**config.mk**
```make
export PLATFORM = asap7
export DESIGN_NAME = rol_serial
export DESIGN_NICKNAME = d
export VERILOG_FILES = /design/src/rtl/rol_pkg.sv /design/src/rtl/rol_flag_gen.sv /design/src/rtl/rol_serial.sv
export SDC_FILE = /design/constraint.sdc
export NUM_CORES = 1
export LEC_CHECK = 0
export ABC_AREA = 1
export BUFFER_PORTS_ARGS = -buffer_cell BUFx2_ASAP7_75t_R
export CAP_MARGIN = 30
export CORE_ASPECT_RATIO = 0.6
export CORE_MARGIN = 0.5
export CORE_UTILIZATION = 57
export CORNER = TC
export CTS_CLUSTER_DIAMETER = 15
export DETAILED_ROUTE_END_ITERATION = 12
export MAX_ROUTING_LAYER = M5
export PLACE_DENSITY = 0.82
export SKIP_LAST_GASP = 1
export SLEW_MARGIN = 20
export SYNTH_ARGS = -nofsm -noshare
export SYNTH_HDL_FRONTEND = slang
export SYNTH_SLANG_ARGS = --single-unit
```
**constraint.sdc**
```tcl
# times in ps, capacitances in fF
create_clock -name clk -period 250 [get_ports clk]
set_clock_uncertainty 10 [all_clocks]
set_input_delay 12.5 -clock clk [delete_from_list [all_inputs] [get_ports clk]]
set_output_delay 12.5 -clock clk [all_outputs]
set_load 5 [all_outputs]
```
**src/rtl/rol_pkg.sv**
```systemverilog
// Shared constants for the serial rotate-left unit.
// Holds the FSM state encoding and the [N,Z,C,V] flag bit positions.
package rol_pkg;

    localparam logic [1:0] ST_IDLE = 2'd0;
    localparam logic [1:0] ST_ROT  = 2'd1;
    localparam logic [1:0] ST_FIN  = 2'd2;

    localparam int N_IDX = 3;
    localparam int Z_IDX = 2;
    localparam int C_IDX = 1;
    localparam int V_IDX = 0;

endpackage

```
**src/rtl/rol_flag_gen.sv**
```systemverilog
// Combinational flag generator for the rotate unit.
// Ports: result, rotated (k!=0), s (update enable), flag_in/flag_out [N,Z,C,V].
module rol_flag_gen
    import rol_pkg::*;
#(
    parameter int DATA_W = 32
) (
    input  logic [DATA_W-1:0] result,
    input  logic              rotated,
    input  logic              s,
    input  logic [3:0]        flag_in,
    output logic [3:0]        flag_out
);

    always_comb begin
        flag_out = flag_in;
        if (s) begin
            flag_out[N_IDX] = result[DATA_W-1];
            flag_out[Z_IDX] = (result == '0);
            // A zero-amount rotate carries nothing out, so C is kept.
            if (rotated) begin
                flag_out[C_IDX] = result[0];
            end
        end
    end

endmodule

```
**src/rtl/rol_serial.sv**
```systemverilog
// Serial rotate-left: one bit position per cycle, then a done pulse.
// Ports: clk, rst, start, In1/In2 operands, S/Flag flag control;
//        busy, done, Result, New_Flag outputs.
module rol_serial
    import rol_pkg::*;
#(
    parameter int DATA_W = 32,
    parameter int AMT_W  = 4
) (
    input  logic              clk,
    input  logic              rst,
    input  logic              start,
    input  logic [DATA_W-1:0] In1,
    input  logic [AMT_W-1:0]  In2,
    input  logic              S,
    input  logic [3:0]        Flag,
    output logic              busy,
    output logic              done,
    output logic [DATA_W-1:0] Result,
    output logic [3:0]        New_Flag
);

    logic [1:0]        state;
    logic [AMT_W-1:0]  cnt;
    logic [AMT_W-1:0]  amt_q;
    logic [DATA_W-1:0] work;
    logic              s_q;
    logic [3:0]        flag_q;
    logic [3:0]        flag_nxt;

    rol_flag_gen #(
        .DATA_W (DATA_W)
    ) u_flag_gen (
        .result   (work),
        .rotated  (amt_q != '0),
        .s        (s_q),
        .flag_in  (flag_q),
        .flag_out (flag_nxt)
    );

    assign busy = (state != ST_IDLE);

    always_ff @(posedge clk) begin
        if (rst) begin
            state    <= ST_IDLE;
            cnt      <= '0;
            amt_q    <= '0;
            work     <= '0;
            s_q      <= 1'b0;
            flag_q   <= 4'b0000;
            done     <= 1'b0;
            Result   <= '0;
            New_Flag <= 4'b0000;
        end else begin
            done <= 1'b0;
            unique case (state)
                ST_IDLE: begin
                    if (start) begin
                        work   <= In1;
                        cnt    <= In2;
                        amt_q  <= In2;
                        s_q    <= S;
                        flag_q <= Flag;
                        state  <= (In2 != '0) ? ST_ROT : ST_FIN;
                    end
                end
                ST_ROT: begin
                    work <= {work[DATA_W-2:0], work[DATA_W-1]};
                    cnt  <= cnt - 1'b1;
                    if (cnt == AMT_W'(1)) begin
                        state <= ST_FIN;
                    end
                end
                ST_FIN: begin
                    done     <= 1'b1;
                    Result   <= work;
                    New_Flag <= flag_nxt;
                    state    <= ST_IDLE;
                end
                default: begin
                    state <= ST_IDLE;
                end
            endcase
        end
    end

endmodule
```
==> run summary, run 1 <==
Synthesis
- ys flop type: DFFHQNx1
- number of warnings reported in the yosys synthesis log: 1
- number of unique standard cell types used by synthesis: 28
- most frequent cells after synthesis: OA21x2, DFFHQNx1, INVx1
- Simple-Gate Fraction of Synth Area: 13.9%
- area share of the largest cell type after synthesis: 41.3%
- most used standard cell by instance count after synthesis: OA21x2
- cells after synthesis: 487
- number of synthesized register bits: 84
- Seq/Total Area, Yosys: 41.3%
- Synth area leader: DFFHQNx1
- XOR/XNOR share of the synthesized area: 0.270%
- post-synthesis adder-cell area fraction: 0%
- largest cells by area after synthesis: DFFHQNx1, OA21x2, AO21x1
- Synth async-reset ratio: 0%
- combined area of all synthesized cells: 59.3 µm²
- Compound-Gate Fraction of Synth Area: 33.7%
- average size of a mapped cell: 0.122 µm²
- main combinational cell family by area after synthesis: compound AO/OA/AOI/OAI gates
- Synthesized Nets: 531

Clock network
- CTS tree: done
- Clock Sink Count: 84
- CTS buffer count: 9
- CTS max path bufs: 2
- master cell of the clock root buffer: BUFx4
- latest clock arrival within the worst-skew pair: 63 ps
- post-cts resize count: 0
- clock slew seen by the registers of the worst setup and hold paths: 25 ps
- Max H-tree Level: 3

Outcome
- status: complete, no violations

Cells and area
- synthesis-to-layout area growth: 24.6%
- share of final-layout standard cells stronger than drive strength 1: 52.2%
- area of combinational cells with multiple inputs: 28.4 µm²
- layout net count: 693
- final-layout fill cell count: 533
- antenna cell count: 0
- area used by sequential logic in the layout: 24.5 µm²

Detailed routing
- number of DRC violations after detailed-routing iteration 0: 94
- uppermost routed layer: M5
- remaining antenna violation count: 0
- post-DR wirelength/cell: 1.63 µm
- M3 routed wirelength: 522 µm
- vias per cell: 6.46
- total wire length after detailed routing: 1160 µm
- iteration count of the initial detailed-routing pass: 4
- M2 wire length: 488 µm
- total number of vias: 4595
- drt drc: 0
- Detail Route M4 WL: 114 µm

Worst setup path
- CP Max Fanout: 34
- sort of element at the start of the critical path: register
- number of buffers and inverters on the critical path: 2
- Arr. time, crit path: 292 ps
- worst-path cell with the longest stage delay: DFFHQNx1
- worst-path cell chain: INVx2, NAND2x2, BUFx10, NOR2x1, AO21x1, OA21x2
- type of destination of the critical path: register
- CP top delay family: flip-flops
- Largest stage delay, worst path: 69 ps
- Setup Crit Path Kind: register to register
- data required time at the worst endpoint: 300 ps

Floorplanning
- area inside the core boundary: 103 µm²
- number of core rows: 29
- Initial Utilization: 57.7%
- die extent in x: 14.2 µm
- I/O pin total: 82
- die area: 126 µm²
- height of the die: 8.90 µm

GRT
- first-pass GRT wire length: 1900 µm
- pin count of the biggest net entering global routing: 48
- via count of the first global-routing pass: 4325
- overall routing resource usage: 15.4%
- global-route congestion overflow total: 0

STA
- final count of negative-setup-slack endpoints: 0
- hold slack final: 3.50 ps
- number of hold-slack violations in the final timing report: 0
- Peak Freq: 4.14 GHz
- headroom to the max-slew limit: 74.1%
- max-slew violation count: 0
- final total negative setup slack: 0 ps
- fin crit period: 242 ps
- post-route clock period utilization: 96.7%
- slew at the pin closest to its max-slew limit: 83.0 ps
- setup repair after global routing missed its margin: no

Placement
- Port Buf Inserts: 81
- total half-perimeter wirelength after legalization and detailed placement: 775 µm
- global placer's final weighted congestion: 0.585

Power
- static power due to leakage: 66.4 nW
- power density cells: 13800 mW/mm²
- peak supply drop: 0.00454 V

Hold path
- kind of path behind the tightest hold check: primary input to register

Job
- number of maximum-capacitance constraint violations: 0

[power by group]
group / leakage (nW) / switching [mW] / total, mW / internal [mW]
clock network: 2.00 / 0.130 / 0.245 / 0.115
logic: 45.6 / 0.150 / 0.294 / 0.145
registers: 18.8 / 0.0317 / 0.483 / 0.451
total: 66.4 / 0.312 / 1.02 / 0.711
[path summary, 6_finish.rpt]
path,from,to,slack (ps),cells past startpoint
worst min register to register,amt_q[2]$_SDFFE_PP0P_,amt_q[2]$_SDFFE_PP0P_,42,1
worst max-delay path,state[0]$_SDFFE_PP0P_,work[15]$_SDFFE_PP0P_,8,6
worst min-delay path,Flag[1],flag_q[1]$_SDFFE_PP0P_,3,4
worst max register to register,state[0]$_SDFFE_PP0P_,work[15]$_SDFFE_PP0P_,8,6
[layout by cell type, fill, tap and decap left out, types with 4 or more instances in the layout]
| cell | instances |
|---|---|
| AND2x2 | 5 |
| AO21x1 | 46 |
| AOI21x1 | 21 |
| BUFx2 | 170 |
| BUFx3 | 7 |
| BUFx4 | 9 |
| BUFx4f | 4 |
| BUFx6f | 6 |
| DFFHQNx1 | 84 |
| INVx1 | 76 |
| INVx2 | 4 |
| NAND2x1 | 35 |
| NOR2x1 | 40 |
| OA211x2 | 4 |
| OA21x2 | 123 |
[logic make-up after synthesis]
family                    Yosys count
buffers and inverters             113
DFF                                84
xor gates and xnor gates            1
and+or+nand+nor                    91
AOI/OAI and AO/OA                 198
[tightest hold or removal path: cells and delay by family]
kind	cells	cell delay (ps)
compound gates	1	30
buf+inv	3	50
[area by class of cell]
type | instances | share of cell area [%]
repair buffers | 183 | 19.0
multi-input cells | 290 | 38.4
flip-flops and latches | 84 | 33.1
well taps | 58 | 2.29
inverters | 81 | 4.95
clock buffers | 15 | 2.25
[routing by layer]
metal	vias up	track usage, %
M2	2363	29.2
M3	286	22.5
M7	-	-
M6	0	-
M1	1888	-
M5	0	2.86
M4	58	3.25
[state kept, by name, indices dropped and copies added, names as in the netlist]
name,count
Result,32
work,32
flag_q,4
New_Flag,4
cnt,4
s_q,1
done,1
state,2
amt_q,4
[per-stage QoR]
step / setup slack [ps] / utilization [%] / power (mW) / cells / area, µm²
global route: 7.48 / 71.9 / 1.05 / 711 / 73.9
floorplan: 14.0 / - / 0.727 / 487 / 59.3
finish: 8.37 / 71.9 / 1.02 / 711 / 73.9
detailed placement: 20.5 / 64.1 / 0.768 / 608 / 65.8
global placement: 23.8 / 64.1 / 0.764 / 608 / 65.8
CTS: 15.2 / 71.9 / 1.02 / 710 / 73.8
[timing repair]
action / CTS / global route
setup endpoints to repair: 0 / 0
setup buffers: 0 / 0
endpoints found under the hold margin: 49 / 1
hold buffers: 87 / 1
No activity file was read; power rests on OpenSTA's default activity.
==> run 2, diff against run 1 <==
--- a/config.mk
+++ b/config.mk
@@ -10,12 +10,12 @@
 export CAP_MARGIN = 30
 export CORE_ASPECT_RATIO = 0.6
 export CORE_MARGIN = 0.5
-export CORE_UTILIZATION = 57
+export CORE_UTILIZATION = 51
 export CORNER = TC
 export CTS_CLUSTER_DIAMETER = 15
 export DETAILED_ROUTE_END_ITERATION = 12
 export MAX_ROUTING_LAYER = M5
-export PLACE_DENSITY = 0.82
+export PLACE_DENSITY = 0.78
 export SKIP_LAST_GASP = 1
 export SLEW_MARGIN = 20
 export SYNTH_ARGS = -nofsm -noshare
==> constraint.sdc (replaced) <==
# times in ps, capacitances in fF
create_clock -name clk -period 200 [get_ports clk]
set_clock_uncertainty 10 [all_clocks]
set_input_delay 10 -clock clk [delete_from_list [all_inputs] [get_ports clk]]
set_output_delay 10 -clock clk [all_outputs]
set_load 5 [all_outputs]
==> run summary, run 2 (same netlist as run 1, synthesis figures left out) <==
Detailed routing
- M2 wire length: 535 µm, +9.6%
- M3 routed wirelength: 560 µm, +7.3%
- iteration count of the initial detailed-routing pass: 3, -1
- total number of vias: 4778, +4.0%
- Detail Route M4 WL: 107 µm, -6.1%
- number of DRC violations after detailed-routing iteration 0: 116, +23%
- remaining antenna violation count: 0, unchanged
- vias per cell: 6.38, -1.3%
- post-DR wirelength/cell: 1.65 µm, +1.1%
- drt drc: 0, unchanged
- total wire length after detailed routing: 1240 µm, +6.5%

Clock network
- latest clock arrival within the worst-skew pair: 65 ps, about the same
- Max H-tree Level: 3, unchanged
- CTS buffer count: 9, unchanged
- clock slew seen by the registers of the worst setup and hold paths: 27 ps, +2 ps
- CTS max path bufs: 2, unchanged
- master cell of the clock root buffer: BUFx4
- CTS tree: done
- Clock Sink Count: 84, unchanged

STA
- post-route clock period utilization: 113%, +17 points
- fin crit period: 227 ps, -14.8 ps
- setup repair after global routing missed its margin: yes
- max-slew violation count: 0, unchanged
- slew at the pin closest to its max-slew limit: 57.6 ps, -25.4 ps
- headroom to the max-slew limit: 82.0%, +7.9 points
- hold slack final: 0.362 ps, -3.13 ps
- worst-case setup margin in the final layout: -26.8 ps, -35.2 ps
- Peak Freq: 4.41 GHz, +6.5%
- number of hold-slack violations in the final timing report: 0, unchanged
- final count of negative-setup-slack endpoints: 83, +83

Worst setup path
- worst-path cell with the longest stage delay: DFFHQNx1
- Largest stage delay, worst path: 57 ps, -12 ps
- worst-path cell chain: BUFx3, AO21x1, INVx2, BUFx6f, OA21x2, OA21x2
- cell repeated most along the worst path: OA21x2
- reg-to-reg startpoint: state[0]$_SDFFE_PP0P_
- CP top delay family: compound AO/OA/AOI/OAI gates
- worst setup path startpoint: state[0]$_SDFFE_PP0P_
- Arr. time, crit path: 269 ps, -23 ps
- CP Max Fanout: 14, -59%
- type of destination of the critical path: register
- data required time at the worst endpoint: 242 ps, -58 ps
- sort of element at the start of the critical path: register
- end of the worst register-to-register path: work[2]$_SDFFE_PP0P_
- number of buffers and inverters on the critical path: 3, +1
- worst reg-to-reg setup slack: -27 ps, -35 ps
- Setup Crit Path Kind: register to register
- Worst Reg-to-Reg Cells: 6, unchanged

GRT
- first-pass GRT wire length: 2030 µm, +6.8%
- via count of the first global-routing pass: 4541, +5.0%
- pin count of the biggest net entering global routing: 29, -40%
- global-route congestion overflow total: 0, unchanged
- overall routing resource usage: 14.4%, -1.0 points

Power
- Tot Pwr: 1.32 mW, +29%
- static power due to leakage: 72.7 nW, +9.5%
- peak supply drop: 0.00473 V, +4.3%
- power density cells: 16900 mW/mm², +22%

Floorplanning
- I/O pin total: 82, unchanged
- die extent in x: 14.9 µm, +5.3%
- number of core rows: 30, +3.4%
- height of the die: 9.35 µm, +5.1%
- die area: 140 µm², +11%
- Initial Utilization: 52.8%, -5.0 points
- area inside the core boundary: 112 µm², +9.4%

Cells and area
- antenna cell count: 0, unchanged
- synthesis-to-layout area growth: 31.5%
- top flop regs: Result x32, work x32
- most common cell after layout, fill and taps aside: BUFx2
- area used by sequential logic in the layout: 24.5 µm², unchanged
- layout net count: 728, +5.1%
- final cell utilization of the core: 69.4%, -2.5 points
- area of combinational cells with multiple inputs: 28.5 µm², +0.41%
- share of final-layout standard cells stronger than drive strength 1: 55.2%, +2.9 points
- most frequent cells in the layout: BUFx2, OA21x2, DFFHQNx1
- final-layout fill cell count: 558, +4.7%

Hold path
- worst hold endpoint: New_Flag[1]$_SDFFE_PP0P_
- kind of path behind the tightest hold check: primary input to register
- HP Start: rst
- cell depth of the worst hold path: 4, unchanged

Job
- number of maximum-capacitance constraint violations: 0, unchanged

Placement
- Port Buf Inserts: 81, unchanged
- global placer's final weighted congestion: 0.609, +4.2%
- total half-perimeter wirelength after legalization and detailed placement: 843 µm, +8.8%

Outcome
- violations in the final reports: setup timing
- status: finished with violations

==> run 2: area by class of cell <==
class,instances,share of cell area [%]
clock buffers,14,1.87
clock inverters,2,0.243
inverters,81,4.80
multi-input cells,290,36.6
flip-flops and latches,84,31.4
well taps,60,2.24
repair buffers,217,22.8
repair inverters,1,0.0748
==> run 2: tightest hold or removal path, stage by stage <==
cell and delay [ps]:
BUFx2 13, BUFx2 18, BUFx3 33, AOI21x1 13
==> run 2: power by group <==
group | switching (mW) | total, mW | internal, mW
registers | 0.0373 | 0.601 | 0.564
clock network | 0.171 | 0.299 | 0.128
logic | 0.201 | 0.417 | 0.216
total | 0.410 | 1.32 | 0.908
==> run 2: metal layers <==
layer / part of all wire, % / vias to the layer above / GRT usage [%]
M1: - / 1959 / -
M2: 43 / 2503 / 27.0
M3: 45 / 266 / 21.1
M4: 8.6 / 50 / 3.37
M5: 2.7 / 0 / 2.55
M6: 0 / 0 / -
M7: 0 / - / -
==> run 2: worst max path at each step <==
stage	depth (start not counted)	slack [ps]	endpoint
CTS	7	-24	work[21]$_SDFFE_PP0P_
global route	7	-31	work[21]$_SDFFE_PP0P_
detailed placement	6	-20	amt_q[2]$_SDFFE_PP0P_
finish	6	-27	work[2]$_SDFFE_PP0P_
global placement	6	-16	amt_q[2]$_SDFFE_PP0P_
floorplan	6	-30	work[10]$_SDFFE_PP0P_
==> run 2: timing repair <==
| item | CTS | global route |
|---|---|---|
| pin swaps | 3 | 1 |
| setup buffers | 4 | 3 |
| resized for setup | 5 | 10 |
| cloned | 2 | 1 |
| hold buffers | 89 | 0 |
| endpoints found under the setup margin | 82 | 84 |
| hold endpoints to repair | 53 | 0 |
==> run 2: stage by stage <==
step | cell area (µm²) | TNS [ps] | instances | worst slack [ps]
2_1_floorplan | 60.3 | -1646 | 487 | -30.4
6_report | 78.0 | -1692 | 749 | -26.8
5_1_grt | 78.0 | -2174 | 749 | -31.3
4_1_cts | 77.4 | -1467 | 745 | -23.9
3_5_place_dp | 68.6 | -979 | 634 | -19.7
3_3_place_gp | 68.6 | -789 | 634 | -16.0
==> run 3, diff against run 2 <==
--- a/config.mk
+++ b/config.mk
@@ -16,7 +16,6 @@
 export DETAILED_ROUTE_END_ITERATION = 12
 export MAX_ROUTING_LAYER = M5
 export PLACE_DENSITY = 0.78
-export SKIP_LAST_GASP = 1
 export SLEW_MARGIN = 20
 export SYNTH_ARGS = -nofsm -noshare
 export SYNTH_HDL_FRONTEND = slang
==> run summary, run 3 (same netlist as run 1, synthesis figures left out) <==
Worst setup path
- Setup Crit Path Kind: register to register
- end of the worst register-to-register path: work[24]$_SDFFE_PP0P_
- number of buffers and inverters on the critical path: 3, unchanged
- data required time at the worst endpoint: 251 ps, +9 ps
- CP Max Fanout: 28, +14
- reg-to-reg startpoint: state[0]$_SDFFE_PP0P_
- CP top delay family: buffers and inverters
- sort of element at the start of the critical path: register
- type of destination of the critical path: register
- worst-path cell with the longest stage delay: DFFHQNx1
- worst reg-to-reg setup slack: -27 ps, about the same
- Largest stage delay, worst path: 58 ps, about the same
- worst-path cell chain: BUFx3, INVx3, NAND2x2, BUFx10, NOR2x1, AO21x1, OA21x2
- Arr. time, crit path: 278 ps, +9 ps
- Worst Reg-to-Reg Cells: 7, +1

Power
- power density cells: 16900 mW/mm², about the same
- design internal power: 0.907 mW, -0.14%
- peak supply drop: 0.00474 V, +0.25%
- net load switching power: 0.409 mW, -0.36%
- Tot Pwr: 1.32 mW, -0.21%
- switching share of power: 31.1%, -0.048 points
- combinational group share of total power: 31.6%, about the same
- power share of the clock group: 22.7%, about the same
- fraction of power consumed by sequential logic: 45.7%, about the same
- static power due to leakage: 72.6 nW, -0.11%

Placement
- placed cells: 634, unchanged
- global placer's final weighted congestion: 0.609, unchanged
- total half-perimeter wirelength after legalization and detailed placement: 843 µm, unchanged
- Port Buf Inserts: 81, unchanged

GRT
- via count of the first global-routing pass: 4557, +0.35%
- first-pass GRT wire length: 2030 µm, about the same
- global-route congestion overflow total: 0, unchanged
- GR Layer Usage M2: 27.1%, +0.13 points
- overall routing resource usage: 14.4%, about the same
- global-route track usage on M3: 21.0%, -0.090 points
- most utilized layer in the global route result: M2
- pin count of the biggest net entering global routing: 29, unchanged
- global-route M4 utilization: 3.34%, -0.028 points

Clock network
- master cell of the clock root buffer: BUFx4
- latest clock arrival within the worst-skew pair: 64 ps, about the same
- Clock Sink Count: 84, unchanged
- Max H-tree Level: 3, unchanged
- CTS max path bufs: 2, unchanged
- CTS tree: done
- CTS buffer count: 9, unchanged
- clock slew seen by the registers of the worst setup and hold paths: 26 ps, about the same

STA
- slew at the pin closest to its max-slew limit: 59.8 ps, +2.29 ps
- headroom to the max-slew limit: 81.3%, -0.72 points
- fin crit period: 227 ps, -0.161 ps
- worst-case setup margin in the final layout: -26.6 ps, +0.161 ps
- post-route clock period utilization: 113%, about the same
- hold slack final: 0.805 ps, +0.443 ps
- setup repair after global routing missed its margin: yes
- Peak Freq: 4.41 GHz, about the same
- max-slew violation count: 0, unchanged
- number of hold-slack violations in the final timing report: 0, unchanged
- final count of negative-setup-slack endpoints: 83, unchanged

Floorplanning
- die area: 140 µm², unchanged
- I/O pin total: 82, unchanged
- die extent in x: 14.9 µm, unchanged
- height of the die: 9.35 µm, unchanged
- Initial Utilization: 52.8%, unchanged
- number of core rows: 30, unchanged
- area inside the core boundary: 112 µm², unchanged

Cells and area
- antenna cell count: 0, unchanged
- Post-Layout Cell Count: 748, -0.13%
- synthesis-to-layout area growth: 31.4%
- most common cell after layout, fill and taps aside: BUFx2
- top flop regs: Result x32, work x32
- most frequent cells in the layout: BUFx2, OA21x2, DFFHQNx1
- share of final-layout standard cells stronger than drive strength 1: 55.1%, -0.065 points
- layout net count: 727, -0.14%

Detailed routing
- post-DR wirelength/cell: 1.64 µm, -1.0%
- iteration count of the initial detailed-routing pass: 3, unchanged
- total number of vias: 4709, -1.4%
- total wire length after detailed routing: 1220 µm, -1.1%
- vias per cell: 6.30, -1.3%
- drt drc: 0, unchanged
- remaining antenna violation count: 0, unchanged
- number of DRC violations after detailed-routing iteration 0: 120, +3.4%

Hold path
- worst hold endpoint: cnt[2]$_SDFFE_PP0P_
- HP Start: rst
- kind of path behind the tightest hold check: primary input to register
- cell depth of the worst hold path: 4, unchanged

Outcome
- status: finished with violations
- violations in the final reports: setup timing

Job
- number of maximum-capacitance constraint violations: 0, unchanged

==> run 3: power by group through the flow <==
stage          logic, mW  clock network [mW]  registers [mW]
6_report           0.416               0.298           0.601
5_1_grt            0.433               0.314           0.604
4_1_cts            0.408               0.302           0.601
3_5_place_dp       0.368                   0           0.623
3_3_place_gp       0.365                   0           0.621
2_1_floorplan      0.296                   0           0.620
==> run 3: worst reg2reg max path, stage by stage, from the launching register on <==
cell and delay [ps]:
DFFHQNx1 58, BUFx3 25, INVx3 9, NAND2x2 18, BUFx10 35, NOR2x1 23
AO21x1 24, OA21x2 23
==> run 3: worst max-delay path by stage <==
stage | slack [ps] | from | to | cells past startpoint
floorplan | -30 | state[1]$_SDFFE_PP0P_ | work[10]$_SDFFE_PP0P_ | 6
global placement | -16 | state[0]$_SDFFE_PP0P_ | amt_q[2]$_SDFFE_PP0P_ | 6
detailed placement | -20 | state[0]$_SDFFE_PP0P_ | amt_q[2]$_SDFFE_PP0P_ | 6
CTS | -24 | state[0]$_SDFFE_PP0P_ | work[21]$_SDFFE_PP0P_ | 7
global route | -32 | state[0]$_SDFFE_PP0P_ | work[21]$_SDFFE_PP0P_ | 7
finish | -27 | state[0]$_SDFFE_PP0P_ | work[24]$_SDFFE_PP0P_ | 7
==> run 3: metrics by stage <==
step / util, % / instance area (µm²) / setup TNS (ps) / setup slack, ps
final: 69.3 / 77.9 / -1640 / -26.6
after global routing: 69.3 / 77.9 / -2118 / -31.7
after CTS: 68.9 / 77.5 / -1457 / -23.9
after detailed placement: 61.0 / 68.6 / -979 / -19.7
after global placement: 61.0 / 68.6 / -789 / -16.0
after floorplan: - / 60.3 / -1646 / -30.4
==> run 3: final cells by class <==
type / instances / area, µm²
multi-input combinational: 290 / 28.5
clock buffer: 14 / 1.46
sequential: 84 / 24.5
timing repair inverter: 1 / 0.0583
tap: 60 / 1.75
inverter: 81 / 3.75
fill: 554 / 34.5
timing repair buffer: 216 / 17.7
clock inverter: 2 / 0.190
==> run 3: metal layers <==
| metal | part of all wire, % | vias to the layer above | wire length, µm |
|---|---|---|---|
| M2 | 44 | 2464 | 536 |
| M6 | 0 | 0 | 0 |
| M4 | 7.5 | 48 | 92 |
| M5 | 2.8 | 0 | 34 |
| M1 | - | 1957 | - |
| M3 | 46 | 240 | 560 |
| M7 | 0 | - | 0 |
==> run 3: repair_timing <==
| item | 4_1_cts | 5_1_grt |
|---|---|---|
| gates resized for setup | 9 | 5 |
| pin swaps | 13 | 4 |
| cloned | 2 | 0 |
| hold buffers | 89 | 0 |
| endpoints found under the hold margin | 53 | 0 |
| endpoints found under the setup margin | 82 | 84 |
| setup buffers | 4 | 3 |
